## config.mk

```make
export PLATFORM = asap7
export DESIGN_NAME = spi_xfer_sequencer_flat
export DESIGN_NICKNAME = d
export VERILOG_FILES = /design/src/rtl/spi_xfer_sequencer_if.sv /design/src/rtl/spi_xfer_sequencer.sv /design/src/flat_wrapper.sv
export SDC_FILE = /design/constraint.sdc
export NUM_CORES = 1
export LEC_CHECK = 0
export CORE_MARGIN = 2.5
export CORE_UTILIZATION = 40
export CORNER = WC
export CTS_BUF_LIST = BUFx16f_ASAP7_75t_R
export DETAILED_ROUTE_END_ITERATION = 10
export DONT_BUFFER_PORTS = 1
export GPL_TIMING_DRIVEN = 0
export PLACE_DENSITY_LB_ADDON = 0.15
export SYNTH_ARGS = -nofsm -noshare
export SYNTH_HDL_FRONTEND = slang
export SYNTH_SLANG_ARGS = --single-unit
```

## constraint.sdc

```tcl
# times in ps, capacitances in fF
create_clock -name FastClk -period 370 [get_ports FastClk]
set_clock_uncertainty 5 [all_clocks]
set_input_delay 74 -clock FastClk [delete_from_list [all_inputs] [get_ports FastClk]]
set_output_delay 74 -clock FastClk [all_outputs]
set_load 1 [all_outputs]
```

## src/rtl/spi_xfer_sequencer_if.sv

```systemverilog
// Signal bundle between the SPI_CNT register logic, the TX/RX block buffers,
// the SPI pins and the transfer sequencer.
interface spi_xfer_sequencer_if #(
   parameter int unsigned BUF_ADDR_W = 9,
   parameter int unsigned DIV_W      = 3
);
   logic                  Start;
   logic                  Abort;
   logic [1:0]            Mode;
   logic [BUF_ADDR_W-1:0] Length;
   logic [DIV_W-1:0]      ClkDiv;
   logic                  Busy;
   logic                  Done;
   logic [BUF_ADDR_W-1:0] TxBufAddr;
   logic                  TxBufRe;
   logic [7:0]            TxBufData;
   logic [BUF_ADDR_W-1:0] RxBufAddr;
   logic                  RxBufWe;
   logic [7:0]            RxBufData;
   logic                  SPIClk;
   logic                  SPIDo;
   logic                  SPIDi;

   modport master (
      output Start, Abort, Mode, Length, ClkDiv, TxBufData, SPIDi,
      input  Busy, Done, TxBufAddr, TxBufRe, RxBufAddr, RxBufWe, RxBufData, SPIClk, SPIDo
   );

   modport slave (
      input  Start, Abort, Mode, Length, ClkDiv, TxBufData, SPIDi,
      output Busy, Done, TxBufAddr, TxBufRe, RxBufAddr, RxBufWe, RxBufData, SPIClk, SPIDo
   );
endinterface

```

## src/rtl/spi_xfer_sequencer.sv

```systemverilog
// Multi-byte SPI mode-0 transfer sequencer: fetches TX bytes, shifts them MSB
// first while capturing SPIDi, and writes the received bytes to the RX buffer.
module spi_xfer_sequencer #(
   parameter int unsigned BUF_ADDR_W = 9,
   parameter int unsigned DIV_W      = 3
) (
   input logic                   FastClk,
   input logic                   Reset,
   spi_xfer_sequencer_if.slave   bus
);

   typedef enum logic [1:0] {
      S_IDLE,
      S_LOAD,
      S_SHIFT,
      S_STORE
   } state_t;

   state_t                state;
   logic [1:0]            mode_l;
   logic [BUF_ADDR_W-1:0] len_l;
   logic [DIV_W-1:0]      div_l;
   logic [BUF_ADDR_W-1:0] idx;
   logic [DIV_W-1:0]      dcnt;
   logic [3:0]            hcnt;
   logic [7:0]            sr;
   logic                  rx_bit;
   logic                  first_cyc;
   logic                  spido_q;

   logic                  busy_q;
   logic                  done_q;
   logic                  tx_re_q;
   logic [BUF_ADDR_W-1:0] tx_addr_q;
   logic                  rx_we_q;
   logic [BUF_ADDR_W-1:0] rx_addr_q;
   logic [7:0]            rx_data_q;
   logic                  spiclk_q;

   logic                  rx_only;
   logic                  tx_only;
   logic [7:0]            load_byte;
   logic                  half_end;
   logic                  in_bit;
   logic [7:0]            sr_shift;

   always_comb begin
      rx_only   = (mode_l == 2'd1);
      tx_only   = (mode_l == 2'd0);
      load_byte = rx_only ? 8'hFF : bus.TxBufData;
      half_end  = (dcnt == div_l);
      // With a one-cycle half the sampling cycle is also the shift cycle.
      in_bit    = (dcnt == '0) ? bus.SPIDi : rx_bit;
      sr_shift  = {sr[6:0], in_bit};
   end

   always_ff @(posedge FastClk) begin
      if (Reset) begin
         state     <= S_IDLE;
         mode_l    <= '0;
         len_l     <= '0;
         div_l     <= '0;
         idx       <= '0;
         dcnt      <= '0;
         hcnt      <= '0;
         sr        <= '0;
         rx_bit    <= 1'b0;
         first_cyc <= 1'b0;
         spido_q   <= 1'b1;
         busy_q    <= 1'b0;
         done_q    <= 1'b0;
         tx_re_q   <= 1'b0;
         tx_addr_q <= '0;
         rx_we_q   <= 1'b0;
         rx_addr_q <= '0;
         rx_data_q <= '0;
         spiclk_q  <= 1'b0;
      end else if (bus.Abort) begin
         state     <= S_IDLE;
         first_cyc <= 1'b0;
         spido_q   <= 1'b1;
         busy_q    <= 1'b0;
         done_q    <= 1'b0;
         tx_re_q   <= 1'b0;
         rx_we_q   <= 1'b0;
         spiclk_q  <= 1'b0;
      end else begin
         done_q    <= 1'b0;
         tx_re_q   <= 1'b0;
         rx_we_q   <= 1'b0;
         first_cyc <= 1'b0;
         case (state)
            S_IDLE: begin
               if (bus.Start) begin
                  mode_l    <= bus.Mode;
                  len_l     <= bus.Length;
                  div_l     <= bus.ClkDiv;
                  idx       <= '0;
                  busy_q    <= 1'b1;
                  tx_re_q   <= (bus.Mode != 2'd1);
                  tx_addr_q <= '0;
                  state     <= S_LOAD;
               end
            end
            S_LOAD: begin
               hcnt      <= '0;
               dcnt      <= '0;
               spiclk_q  <= 1'b0;
               first_cyc <= 1'b1;
               state     <= S_SHIFT;
            end
            S_SHIFT: begin
               // Buffer read data arrives on the first SHIFT cycle; SPIDo
               // bypasses it combinationally until the register holds it.
               if (first_cyc) begin
                  sr      <= load_byte;
                  spido_q <= load_byte[7];
               end
               if (hcnt[0] && (dcnt == '0))
                  rx_bit <= bus.SPIDi;
               if (half_end) begin
                  dcnt <= '0;
                  if (hcnt[0]) begin
                     sr <= sr_shift;
                     if (hcnt != 4'd15)
                        spido_q <= sr_shift[7];
                  end
                  if (hcnt == 4'd15) begin
                     spiclk_q  <= 1'b0;
                     rx_we_q   <= !tx_only;
                     rx_addr_q <= idx;
                     rx_data_q <= sr_shift;
                     state     <= S_STORE;
                  end else begin
                     hcnt     <= hcnt + 4'd1;
                     spiclk_q <= ~hcnt[0];
                  end
               end else begin
                  dcnt <= dcnt + 1'b1;
               end
            end
            S_STORE: begin
               if (idx == len_l) begin
                  busy_q  <= 1'b0;
                  done_q  <= 1'b1;
                  spido_q <= 1'b1;
                  state   <= S_IDLE;
               end else begin
                  idx       <= idx + 1'b1;
                  tx_re_q   <= !rx_only;
                  tx_addr_q <= idx + 1'b1;
                  state     <= S_LOAD;
               end
            end
            default: state <= S_IDLE;
         endcase
      end
   end

   assign bus.Busy      = busy_q;
   assign bus.Done      = done_q;
   assign bus.TxBufRe   = tx_re_q;
   assign bus.TxBufAddr = tx_addr_q;
   assign bus.RxBufWe   = rx_we_q;
   assign bus.RxBufAddr = rx_addr_q;
   assign bus.RxBufData = rx_data_q;
   assign bus.SPIClk    = spiclk_q;
   assign bus.SPIDo     = first_cyc ? load_byte[7] : spido_q;

endmodule

```

## src/flat_wrapper.sv

```systemverilog
// flat-port wrapper written by rule: the top's interface ports become plain ports
module spi_xfer_sequencer_flat 
#(
   parameter int unsigned BUF_ADDR_W = 9,
   parameter int unsigned DIV_W      = 3
)
  (FastClk, Reset, bus_Start, bus_Abort, bus_Mode, bus_Length, bus_ClkDiv, bus_TxBufData, bus_SPIDi, bus_Busy, bus_Done, bus_TxBufAddr, bus_TxBufRe, bus_RxBufAddr, bus_RxBufWe, bus_RxBufData, bus_SPIClk, bus_SPIDo);
  spi_xfer_sequencer_if #(.BUF_ADDR_W(BUF_ADDR_W), .DIV_W(DIV_W)) bus_i ();
  input logic FastClk;
  input logic Reset;
  input wire logic [$bits(bus_i.Start)-1:0] bus_Start;
  input wire logic [$bits(bus_i.Abort)-1:0] bus_Abort;
  input wire logic [$bits(bus_i.Mode)-1:0] bus_Mode;
  input wire logic [$bits(bus_i.Length)-1:0] bus_Length;
  input wire logic [$bits(bus_i.ClkDiv)-1:0] bus_ClkDiv;
  input wire logic [$bits(bus_i.TxBufData)-1:0] bus_TxBufData;
  input wire logic [$bits(bus_i.SPIDi)-1:0] bus_SPIDi;
  output wire logic [$bits(bus_i.Busy)-1:0] bus_Busy;
  output wire logic [$bits(bus_i.Done)-1:0] bus_Done;
  output wire logic [$bits(bus_i.TxBufAddr)-1:0] bus_TxBufAddr;
  output wire logic [$bits(bus_i.TxBufRe)-1:0] bus_TxBufRe;
  output wire logic [$bits(bus_i.RxBufAddr)-1:0] bus_RxBufAddr;
  output wire logic [$bits(bus_i.RxBufWe)-1:0] bus_RxBufWe;
  output wire logic [$bits(bus_i.RxBufData)-1:0] bus_RxBufData;
  output wire logic [$bits(bus_i.SPIClk)-1:0] bus_SPIClk;
  output wire logic [$bits(bus_i.SPIDo)-1:0] bus_SPIDo;
  assign bus_i.Start = bus_Start;
  assign bus_i.Abort = bus_Abort;
  assign bus_i.Mode = bus_Mode;
  assign bus_i.Length = bus_Length;
  assign bus_i.ClkDiv = bus_ClkDiv;
  assign bus_i.TxBufData = bus_TxBufData;
  assign bus_i.SPIDi = bus_SPIDi;
  assign bus_Busy = bus_i.Busy;
  assign bus_Done = bus_i.Done;
  assign bus_TxBufAddr = bus_i.TxBufAddr;
  assign bus_TxBufRe = bus_i.TxBufRe;
  assign bus_RxBufAddr = bus_i.RxBufAddr;
  assign bus_RxBufWe = bus_i.RxBufWe;
  assign bus_RxBufData = bus_i.RxBufData;
  assign bus_SPIClk = bus_i.SPIClk;
  assign bus_SPIDo = bus_i.SPIDo;
  spi_xfer_sequencer #(.BUF_ADDR_W(BUF_ADDR_W), .DIV_W(DIV_W)) u_core (.FastClk(FastClk), .Reset(Reset), .bus(bus_i));
endmodule
```

# Word-level counts from Yosys, hierarchy flattened
# Cells that the tools add are included.
# totals
out_inout_bits,32
elab_cells,100
input_bits,27
regBits,65
# classes
n_eq_ne,15
reduce_logical,23
n_mux,35
addsub,3
n_bitwise,6
# ops
operator,count
$mux W8,4
$mux W9,2
$pmux W9 S2,1
$mux W1,15
$reduce_and A3 Y1,4
$reduce_and A4 Y1,3
$add A9 B1 Y9 const B,1
$eq A9 B9 Y1,1
$mux W4,2
$ne A2 B1 Y1 const B,4
$pmux W1 S2,4
$pmux W2 S4,1
$pmux W4 S2,1
$reduce_and A2 Y1,4
$mux W2,3
$ne A2 B2 Y1 const B,3
$not A1 Y1,6
$pmux W3 S2,1
$reduce_bool A2 Y1,3
$reduce_or A5 Y1,1
$add A4 B1 Y4 const B,1
$eq A2 B1 Y1 const B,2
$eq A2 B2 Y1 const B,2
$eq A4 B4 Y1 const B,1
other kinds (10),12

# Longest topological paths before layout
# Gate-level depths: netlist of the first run.
# logic_depth
ltp_word,7
ltp_mapped,9
depth_no_buf,6

# Worst setup path before layout of the first run
# Ideal clock, no wire load.
# synth_timing
path_kind,flip-flop to flip-flop
startpoint,register u_core.dcnt[0]
endpoint,register u_core.sr[4]
setup_time_ps,7.9
stages_incl_launch_ff,9
setup_slack_ps,-53.1
t_arrival_ps,410.1
path_cell_list,DFFHQNx1 > XOR2x1 > NOR3x2 > NAND2x2 > AO21x2 > BUFx6f > NAND2x1 > OA211x2 > BUFx6f
# synth_between
elab_chain_len,2
# synth_lines
item,line,source
"start, declared",spi_xfer_sequencer.sv:24,logic [DIV_W-1:0] dcnt;
"start signal, assigned",spi_xfer_sequencer.sv:139,dcnt <= dcnt + 1'b1;
$eq A3 B3 Y1,spi_xfer_sequencer.sv:51,half_end = (dcnt == div_l);
$mux W8,spi_xfer_sequencer.sv:121,if (half_end) begin
"end signal, assigned",spi_xfer_sequencer.sv:116,sr <= load_byte;
"end signal, assigned",spi_xfer_sequencer.sv:124,sr <= sr_shift;
"end, declared",spi_xfer_sequencer.sv:26,logic [7:0] sr;
# No other way between the ends.
# A chain may end at the register's enable or synchronous reset.

==> flow_metrics.tcl, run 1 <==
set metrics [dict create \
    synth_fp_nets 447 \
    fin_ws_ps -46.1 \
    report.final.slew_viol_count 0 \
    synth_top_area_share 0.359 \
    cts_num_sinks 64 \
    synthCells 420 \
    first_iter_violations 82 \
    die_w_microns 16.4 \
    use_m2 0.122 \
    start_util 0.414 \
    reg2reg_slack_ps -46 \
    tightest_slew_ps 93.1 \
    top_usage_layer "M2" \
    status "complete, but fails checks" \
    drive_gt1_frac 0.475 \
    cp_max_fo 4 \
    use_m3 0.101 \
    wirelength_m2_microns 474 \
    grt_overflow 0 \
    io_pins 59 \
    place_hpwl_microns 896 \
    p_comb_frac 0.101 \
    drc 0 \
    p_sw_frac 0.226 \
    diodes 0 \
    min_period_ps 416 \
    grt_util_m4 0.0291 \
    cts-root-buf "BUFx16f" \
    synth_area_leader_cell "DFFHQNx1" \
    synthToLayoutAreaGrowth_pct 18.7 \
    first_pass_iters 3 \
    io_buffer_count 0 \
    std_cell_rows 41 \
    post_drt_via_cell_ratio 6.89 \
    arrival_ps 453 \
    timing.rr.start "u_core.bus.TxBufAddr[1]" \
    yosysMostFrequentCell "DFFHQNx1" \
    cts_max_path_buffers 2 \
    min_from "bus_SPIDi" \
    multiInputGateArea_sq_um 25.5 \
    gp_congestion 0.562 \
    maxCapViolCount 0 \
    drt-wirelength-per-cell_microns 2.27 \
    powerDensity_mw_per_mm2 6760 \
    rsz0062_at_grt "yes" \
    fmax_mhz 2400 \
    ant_nets 0 \
    p_leak_nw 938 \
    ir_drop_v 0.00263 \
    relSlewSlack 0.709 \
    hold_depth 1 \
    routed_wl_microns 1240 \
    r2r_cells 6 \
    p_sw_mw 0.0940 \
    grt_max_degree 11 \
    hold-path-endpoint "u_core.rx_bit" \
    vias 3741 \
    ys_ff_latch 64 \
    cp.required_ps 407 \
    seqPwrFrac 0.407 \
    seq_area_sq_um 18.7 \
    placed_cell_area_sq_um 55.1 \
    intPower_mw 0.322 \
    ys_warn_count 1 \
    tritoncts "done" \
    wl_m3_microns 553 \
    wl_m4_microns 144 \
    end_kind "register" \
    finalCritPeriodShare 1.12 \
    synth_commonest_cells "DFFHQNx1 (64), INVx1 (56), OA211x2 (51)" \
    clk_latency_ps 65 \
    grt_usage 0.0565 \
    synth.distinct_cells 34 \
    r2r-end "u_core.bus.TxBufAddr[8]" \
    dieArea_sq_um 269 \
    grt_pass1_vias 3387 \
    hp-class "in -> reg" \
    synthTopCellsByArea "DFFHQNx1 (36%), OA211x2 (11%), NAND2x1 (7.2%), BUFx2 (5.8%), INVx1 (4.7%)" \
    violations "negative setup slack" \
    synth.cell_area_sq_um 51.9 \
    p_clk_frac 0.492 \
    seq_area_frac_synth 0.359 \
    setup_viol 42 \
    nets 485 \
    hold_viol_final 0 \
    worstSetupStartpoint "u_core.bus.TxBufAddr[1]" \
    synthFlopType "DFFHQNx1" \
    async_reset_ff_frac 0 \
    synth.avg_cell_area_sq_um 0.124 \
    fill_cells 660 \
    core_sq_um 126 \
    clk_pin_slew_worst_paths_ps 15 \
    ctsHoldBuffers 0 \
    cts.htree.levels 3 \
    cts_made_buffers 9 \
    die_h_microns 16.4 \
    grt_pass1_wl_microns 1850 \
    fin_area_sq_um 61.6 \
    worstSetupPathType "reg -> reg" \
    startpoint_type "register" \
    whs_ps 32.5 \
]
==> worst max-delay path, stage by stage (launching register included) <==
cell      delay [ps]
DFFHQNx1          96
BUFx3             42
OR4x1             63
OR2x2             41
OR3x1             59
OR5x1             72
OAI21x1           16
==> cell families after synthesis <==
| family | Yosys count | share of synthesized area |
|---|---|---|
| buffers and inverters | 126 | 0.170 |
| xor gates and xnor gates | 10 | 0.0317 |
| AOI/OAI and AO/OA | 111 | 0.243 |
| and+or+nand+nor | 109 | 0.196 |
| DFF | 64 | 0.359 |
==> routing by layer <==
metal / vias up / share of wire
M1: 1457 / -
M2: 2025 / 0.38
M3: 210 / 0.45
M4: 49 / 0.12
M5: 0 / 0.050
M6: 0 / 0
M7: - / 0
==> power groups by stage <==
stage / Sequential, mW / Clock (mW) / Combinational [mW]
2_1_floorplan: 0.173 / 0 / 0.0310
3_3_place_gp: 0.173 / 0 / 0.0349
3_5_place_dp: 0.173 / 0 / 0.0351
4_1_cts: 0.170 / 0.207 / 0.0396
5_1_grt: 0.170 / 0.214 / 0.0439
6_report: 0.170 / 0.205 / 0.0420
==> state kept, by name, indices dropped and copies added (netlist names) <==
register              cells
u_core.bus.TxBufAddr      9
u_core.bus.SPIClk         1
u_core.spido_q            1
u_core.len_l              9
u_core.bus.RxBufData      8
u_core.mode_l             2
u_core.bus.Done           1
u_core.bus.TxBufRe        1
u_core.sr                 7
u_core.hcnt               4
u_core.bus.RxBufAddr      9
u_core.state              2
u_core.rx_bit             1
u_core.bus.Busy           1
u_core.div_l              3
u_core.first_cyc          1
u_core.dcnt               3
u_core.bus.RxBufWe        1
==> final cells by class <==
type / instances / area share
clock inverters: 5 / 0.00521
repair buffers: 57 / 0.0876
clock buffers: 9 / 0.0469
plain buffers: 35 / 0.0589
well taps: 82 / 0.0388
inverters: 61 / 0.0459
flip-flops and latches: 64 / 0.303
multi-input cells: 230 / 0.414
==> layout by cell type (no fill, tap or decap) <==
master / netlist / routed
NAND2x1: 43 / 33
NAND2x2: 1 / 11
OR4x1: 10 / 10
AO21x2: 1 / 1
XOR2x2: 1 / 1
NOR2x2: 0 / 1
DFFHQNx1: 64 / 64
BUFx12f: 1 / 3
INVx1: 56 / 51
OA211x2: 51 / 51
AND3x1: 8 / 7
AND5x2: 0 / 1
BUFx16f: 0 / 9
AOI22x1: 8 / 8
OAI21x1: 7 / 7
NOR2x1: 8 / 7
AO21x1: 19 / 19
NAND3x1: 1 / 1
AND4x1: 2 / 1
OA21x2: 9 / 9
XOR2x1: 2 / 2
OR3x1: 16 / 16
NOR3x2: 1 / 1
OA33x2: 4 / 4
INVx2: 5 / 12
OR2x2: 10 / 10
AND4x2: 0 / 1
BUFx6f: 14 / 21
AND2x4: 0 / 2
AOI21x1: 9 / 9
AO221x1: 1 / 1
AO32x1: 2 / 2
XNOR2x2: 6 / 6
AND3x4: 0 / 1
INVx3: 0 / 3
XNOR2x1: 1 / 1
AND2x2: 5 / 3
OR5x1: 3 / 3
BUFx2: 41 / 53
BUFx3: 9 / 15
==> worst max path at each step <==
stage                                    endpoint  slack, ps  cells past startpoint
after floorplan                      u_core.sr[4]        -51                      8
after global routing      u_core.bus.TxBufAddr[8]        -54                      6
final                     u_core.bus.TxBufAddr[8]        -46                      6
after global placement               u_core.sr[5]        -81                      8
after CTS                 u_core.bus.TxBufAddr[8]        -41                      6
after detailed placement             u_core.sr[5]        -83                      8
==> per-stage QoR <==
stage               setup WS [ps]  std cells  setup TNS (ps)  power (mW)  utilization
floorplan                   -51.3        420           -1376       0.204            -
global placement            -81.2        502           -2859       0.208        0.439
detailed placement          -82.7        502           -2944       0.208        0.439
CTS                         -40.7        535            -933       0.416        0.482
global route                -53.7        543           -1403       0.427        0.491
finish                      -46.1        543            -930       0.417        0.491
==> repair_timing <==
action	4_1_cts	5_1_grt
setup buffers	45	12
endpoints found under the setup margin	59	57
cloned	3	0
pin swaps	38	34
endpoints found under the hold margin	0	0
gates resized for setup	45	17
(Power assumes the default switching activity.)
==> run 2: changes to the inputs <==
- CAP_MARGIN: not set -> 40
- CELL_PAD_IN_SITES_DETAIL_PLACEMENT: not set -> 1
- CELL_PAD_IN_SITES_GLOBAL_PLACEMENT: not set -> 2
- CORE_UTILIZATION: 40 -> 37
==> flow_metrics.tcl, run 2 (synthesis results as in run 1) <==
set metrics [dict create \
    use_m3 0.102 \
    drc 0 \
    std_cell_rows 43 \
    start_util 0.380 \
    startpoint_type "register" \
    clk_pin_slew_worst_paths_ps 15 \
    grt_max_degree 13 \
    nets 502 \
    cts-root-buf "BUFx16f" \
    grt_overflow 0 \
    hp-class "in -> reg" \
    die_h_microns 16.8 \
    top_usage_layer "M2" \
    mostFrequentLayoutCells "DFFHQNx1 (64), BUFx2 (60), OA211x2 (51)" \
    status "complete, but fails checks" \
    use_m2 0.118 \
    fin_tns_setup_ps -1136 \
    fmax_mhz 2400 \
    cts_made_buffers 9 \
    diodes 0 \
    drive_gt1_frac 0.492 \
    fin_ws_ps -46.9 \
    layoutNonFillerInstCount 566 \
    clk_latency_ps 66 \
    gp_congestion 0.548 \
    hold_viol_final 0 \
    slowest_delay_ps 97 \
    placedCellCount 506 \
    powerDensity_mw_per_mm2 7490 \
    cts.htree.levels 3 \
    setup_viol 46 \
    critPathMostFrequentCell "BUFx6f" \
    maxCapViolCount 0 \
    p_leak_nw 1030 \
    report.final.slew_viol_count 0 \
    ir_drop_v 0.00284 \
    io_pins 59 \
    ant_nets 0 \
    grt_util_m4 0.0318 \
    cts_max_path_buffers 2 \
    dieArea_sq_um 284 \
    tightest_slew_ps 91.9 \
    grt_usage 0.0561 \
    r2r_cells 8 \
    slowest_stage "DFFHQNx1" \
    place_hpwl_microns 951 \
    final_common_cell "DFFHQNx1" \
    worstSetupPathType "reg -> reg" \
    cp_max_fo 6 \
    arrival_ps 468 \
    cts_num_sinks 64 \
    end_kind "register" \
    first_iter_violations 99 \
    min_period_ps 417 \
    die_w_microns 16.8 \
    path_cells "OR3x1 > NOR2x1 > AND4x1 > BUFx6f > BUFx12f > BUFx6f > NAND2x1 > OA211x2" \
    core_sq_um 137 \
    first_pass_iters 4 \
    relSlewSlack 0.713 \
    cp.required_ps 421 \
    hold_depth 1 \
    io_buffer_count 0 \
    post_drt_via_cell_ratio 6.82 \
    drt-wirelength-per-cell_microns 2.39 \
    tritoncts "done" \
    routed_wl_microns 1350 \
    synthToLayoutAreaGrowth_pct 24.9 \
    finalCritPeriodShare 1.13 \
    fill_cells 882 \
    rsz0062_at_grt "yes" \
    ctsHoldBuffers 0 \
    grt_pass1_vias 3611 \
    violations "negative setup slack" \
    grt_pass1_wl_microns 1960 \
    vias 3860 \
]
-- run 2: cell count changes in the layout (fill, tap and decap cells not counted), sizes merged --
cell  change
INV       -2
BUF      +21
-- run 2: where the power goes --
part / switching (mW) / total [mW] / internal, mW
Combinational: 0.0214 / 0.0468 / 0.0247
Sequential: 0.00238 / 0.170 / 0.167
Clock: 0.0793 / 0.269 / 0.190
-- run 2: final timing paths --
check / end / startpoint / slack (ps)
worst max-delay path: u_core.bus.RxBufData[1] / u_core.hcnt[1] / -47
worst min register to register: u_core.hcnt[2] / u_core.hcnt[2] / 107
worst min-delay path: u_core.len_l[3] / bus_Length[3] / 29
worst max register to register: u_core.bus.RxBufData[1] / u_core.hcnt[1] / -47
-- run 2: critical path, delay by kind of cell (launching register included) --
family / cells / cell delay [ps]
AND/OR/NAND/NOR: 4 / 157
flip-flops: 1 / 97
buffers and inverters: 3 / 91
AO/OA/AOI/OAI: 1 / 55
-- run 2: per-layer routing --
layer / vias up / wire length, microns / share of wire
M7: - / 0 / 0
M6: 0 / 0 / 0
M5: 0 / 58 / 0.043
M4: 45 / 143 / 0.11
M3: 171 / 608 / 0.45
M2: 2153 / 539 / 0.40
M1: 1491 / - / -
-- run 2: area by class of cell --
type / instances / area (sq um) / share of cell area
Inverter: 61 / 2.84 / 0.0438
Sequential cell: 64 / 18.7 / 0.288
Multi-Input combinational cell: 230 / 25.3 / 0.390
Tap cell: 86 / 2.51 / 0.0387
Buffer: 25 / 3.00 / 0.0463
Timing Repair Buffer: 84 / 8.14 / 0.125
Clock buffer: 13 / 4.17 / 0.0643
Clock inverter: 3 / 0.219 / 0.00337
-- run 2: metrics by stage --
stage	hold WS, ps	power (mW)	worst slack (ps)	instance area (sq um)	util
2_1_floorplan	102	0.204	-51.3	52.7	-
3_3_place_gp	107	0.209	-83.2	55.2	0.404
3_5_place_dp	107	0.209	-86.7	55.2	0.404
4_1_cts	49.6	0.485	-56.1	62.3	0.456
5_1_grt	26.0	0.497	-56.1	64.9	0.475
6_report	29.4	0.486	-46.9	64.9	0.475
-- run 2: repair_timing --
item / in CTS / in global routing
resized for setup: 44 / 28
setup buffers: 47 / 30
endpoints found under the setup margin: 59 / 61
pin swaps: 37 / 34
cloned: 4 / 4
==> run 3: changes to the inputs <==
- ABC_AREA: not set -> 1
- GPL_TIMING_DRIVEN: 0 -> not set
- PLACE_DENSITY: not set -> 0.89
- PLACE_DENSITY_LB_ADDON: 0.15 -> not set
==> flow_metrics.tcl, run 3 <==
set metrics [dict create \
    status "complete, but fails checks" \
    violations "negative setup slack" \
    tritoncts "done" \
    use_m3 0.0970 \
    arrival_ps 427 \
    io_buffer_count 0 \
    first_iter_violations 68 \
    vias 3512 \
    synthTopCellsByArea "DFFHQNx1 (35%), OA21x2 (9.5%), NOR2x1 (5.8%), AOI21x1 (5.5%), NAND2x1 (5.3%)" \
    placed_cell_area_sq_um 57.4 \
    timing.rr.start "u_core.bus.TxBufAddr[7]" \
    post-place-ws_ps -25.3 \
    cts_made_buffers 9 \
    gp_congestion 0.523 \
    wl_m3_microns 551 \
    async_reset_ff_frac 0 \
    layoutNonFillerInstCount 562 \
    die_h_microns 16.9 \
    relSlewSlack 0.710 \
    synth.distinct_cells 30 \
    rsz0062_at_grt "yes" \
    reg2reg_slack_ps -7 \
    place_hpwl_microns 932 \
    placedCellCount 530 \
    min_period_ps 377 \
    drive_gt1_frac 0.435 \
    synth_fp_nets 449 \
    synth.avg_cell_area_sq_um 0.125 \
    whs_ps 17.4 \
    routed_wl_microns 1190 \
    grt_overflow 0 \
    cts_num_sinks 64 \
    powerDensity_mw_per_mm2 6800 \
    post_drt_via_cell_ratio 6.25 \
    report.final.slew_viol_count 0 \
    final_common_cell "DFFHQNx1" \
    synth_top_area_share 0.355 \
    synthFlopType "DFFHQNx1" \
    synth_commonest_cells "DFFHQNx1 (64), INVx1 (62), OA21x2 (49)" \
    hold_viol_final 0 \
    ant_nets 0 \
    fin_tns_setup_ps -30.0 \
    fin_area_sq_um 62.7 \
    nets 499 \
    p_leak_nw 846 \
    finalCritPeriodShare 1.02 \
    wirelength_m2_microns 456 \
    min_from "Reset" \
    yosysMostFrequentCell "DFFHQNx1" \
    ir_drop_v 0.00244 \
    grt_pass1_vias 3481 \
    ys_ff_latch 64 \
    cp_max_fo 6 \
    grt_max_degree 24 \
    maxCapViolCount 0 \
    dieArea_sq_um 286 \
    drc 0 \
    worstSetupPathType "reg -> reg" \
    setup_viol 8 \
    final_util 0.454 \
    clk_pin_slew_worst_paths_ps 13 \
    synthCells 422 \
    grt_util_m4 0.0306 \
    clk_latency_ps 65 \
    drt-wirelength-per-cell_microns 2.11 \
    synthToLayoutAreaGrowth_pct 19.1 \
    diodes 0 \
    synth.cell_area_sq_um 52.6 \
    grt_usage 0.0508 \
    die_w_microns 16.9 \
    use_m2 0.102 \
    core_sq_um 138 \
    startpoint_type "register" \
    synth_area_leader_cell "DFFHQNx1" \
    worstSetupStartpoint "u_core.bus.TxBufAddr[7]" \
    grt_pass1_wl_microns 1790 \
    finalPower_mw 0.426 \
    wl_m4_microns 128 \
    ys_warn_count 1 \
    hp-class "in -> reg" \
    cts_max_path_buffers 2 \
    first_pass_iters 4 \
    fin_ws_ps -6.94 \
    end_kind "register" \
    fmax_mhz 2650 \
    io_pins 59 \
    tightest_slew_ps 92.8 \
    seq_area_frac_synth 0.355 \
    mostFrequentLayoutCells "DFFHQNx1 (64), INVx1 (56), BUFx2 (51)" \
    cp.required_ps 420 \
    cts.htree.levels 3 \
    start_util 0.381 \
    cts-root-buf "BUFx16f" \
    top_usage_layer "M2" \
    std_cell_rows 43 \
]
## run 3: cell types whose count changed after synthesis, sizes merged, moves of 9 or more
cell,previous run,this run
OR3,16,3
OA21,9,49
NOR2,8,43
AOI21,9,25
OR2,10,1
BUF,65,30
OA211,51,17
AO21,20,11
OAI21,7,20
NAND2,44,35
## run 3: routing by layer
layer,part of all wire,vias to the layer above
M1,-,1430
M3,0.46,139
M7,0,-
M5,0.042,2
M2,0.38,1894
M6,0,0
M4,0.11,47
## run 3: path summary, 6_finish.rpt
| path | endpoint | cells past startpoint |
|---|---|---|
| worst max-delay path | u_core.bus.TxBufAddr[5] | 9 |
| worst max register to register | u_core.bus.TxBufAddr[5] | 9 |
| worst min-delay path | u_core.dcnt[1] | 2 |
| worst min register to register | u_core.hcnt[3] | 1 |
## run 3: repair_timing
action / CTS / global route
hold buffers: 1 / 0
setup endpoints to repair: 32 / 41
pin swaps: 10 / 11
endpoints found under the hold margin: 8 / 0
gates cloned: 1 / 1
resized for setup: 10 / 13
setup buffers: 7 / 7
## run 3: cells by family after synthesis
logic type	synth area share
AO/OA/AOI/OAI	0.261
XOR/XNOR	0.0571
buffers and inverters	0.106
AND/OR/NAND/NOR	0.221
flip-flops	0.355
## run 3: cell type report
| class | count | area, sq um |
|---|---|---|
| repair buffers | 69 | 6.02 |
| clock inverters | 6 | 0.350 |
| well taps | 86 | 2.51 |
| multi-input cells | 259 | 29.0 |
| inverters | 69 | 3.27 |
| flip-flops and latches | 64 | 18.7 |
| fillers | 895 | 75.3 |
| clock buffers | 9 | 2.89 |
## run 3: critical path: stages, from the launching register on
cell and delay, ps:
DFFHQNx1 96, BUFx3 40, XNOR2x2 54, NAND3x1 25, NOR2x1 21, AOI21x1 20
OAI21x1 19, BUFx6f 37, OAI21x1 27, NOR2x2 23
## run 3: power by group
| group | switching [mW] | leakage, nW | internal (mW) |
|---|---|---|---|
| combinational | 0.0269 | 613 | 0.0239 |
| clock | 0.0704 | 67.9 | 0.133 |
| sequential | 0.00341 | 165 | 0.168 |
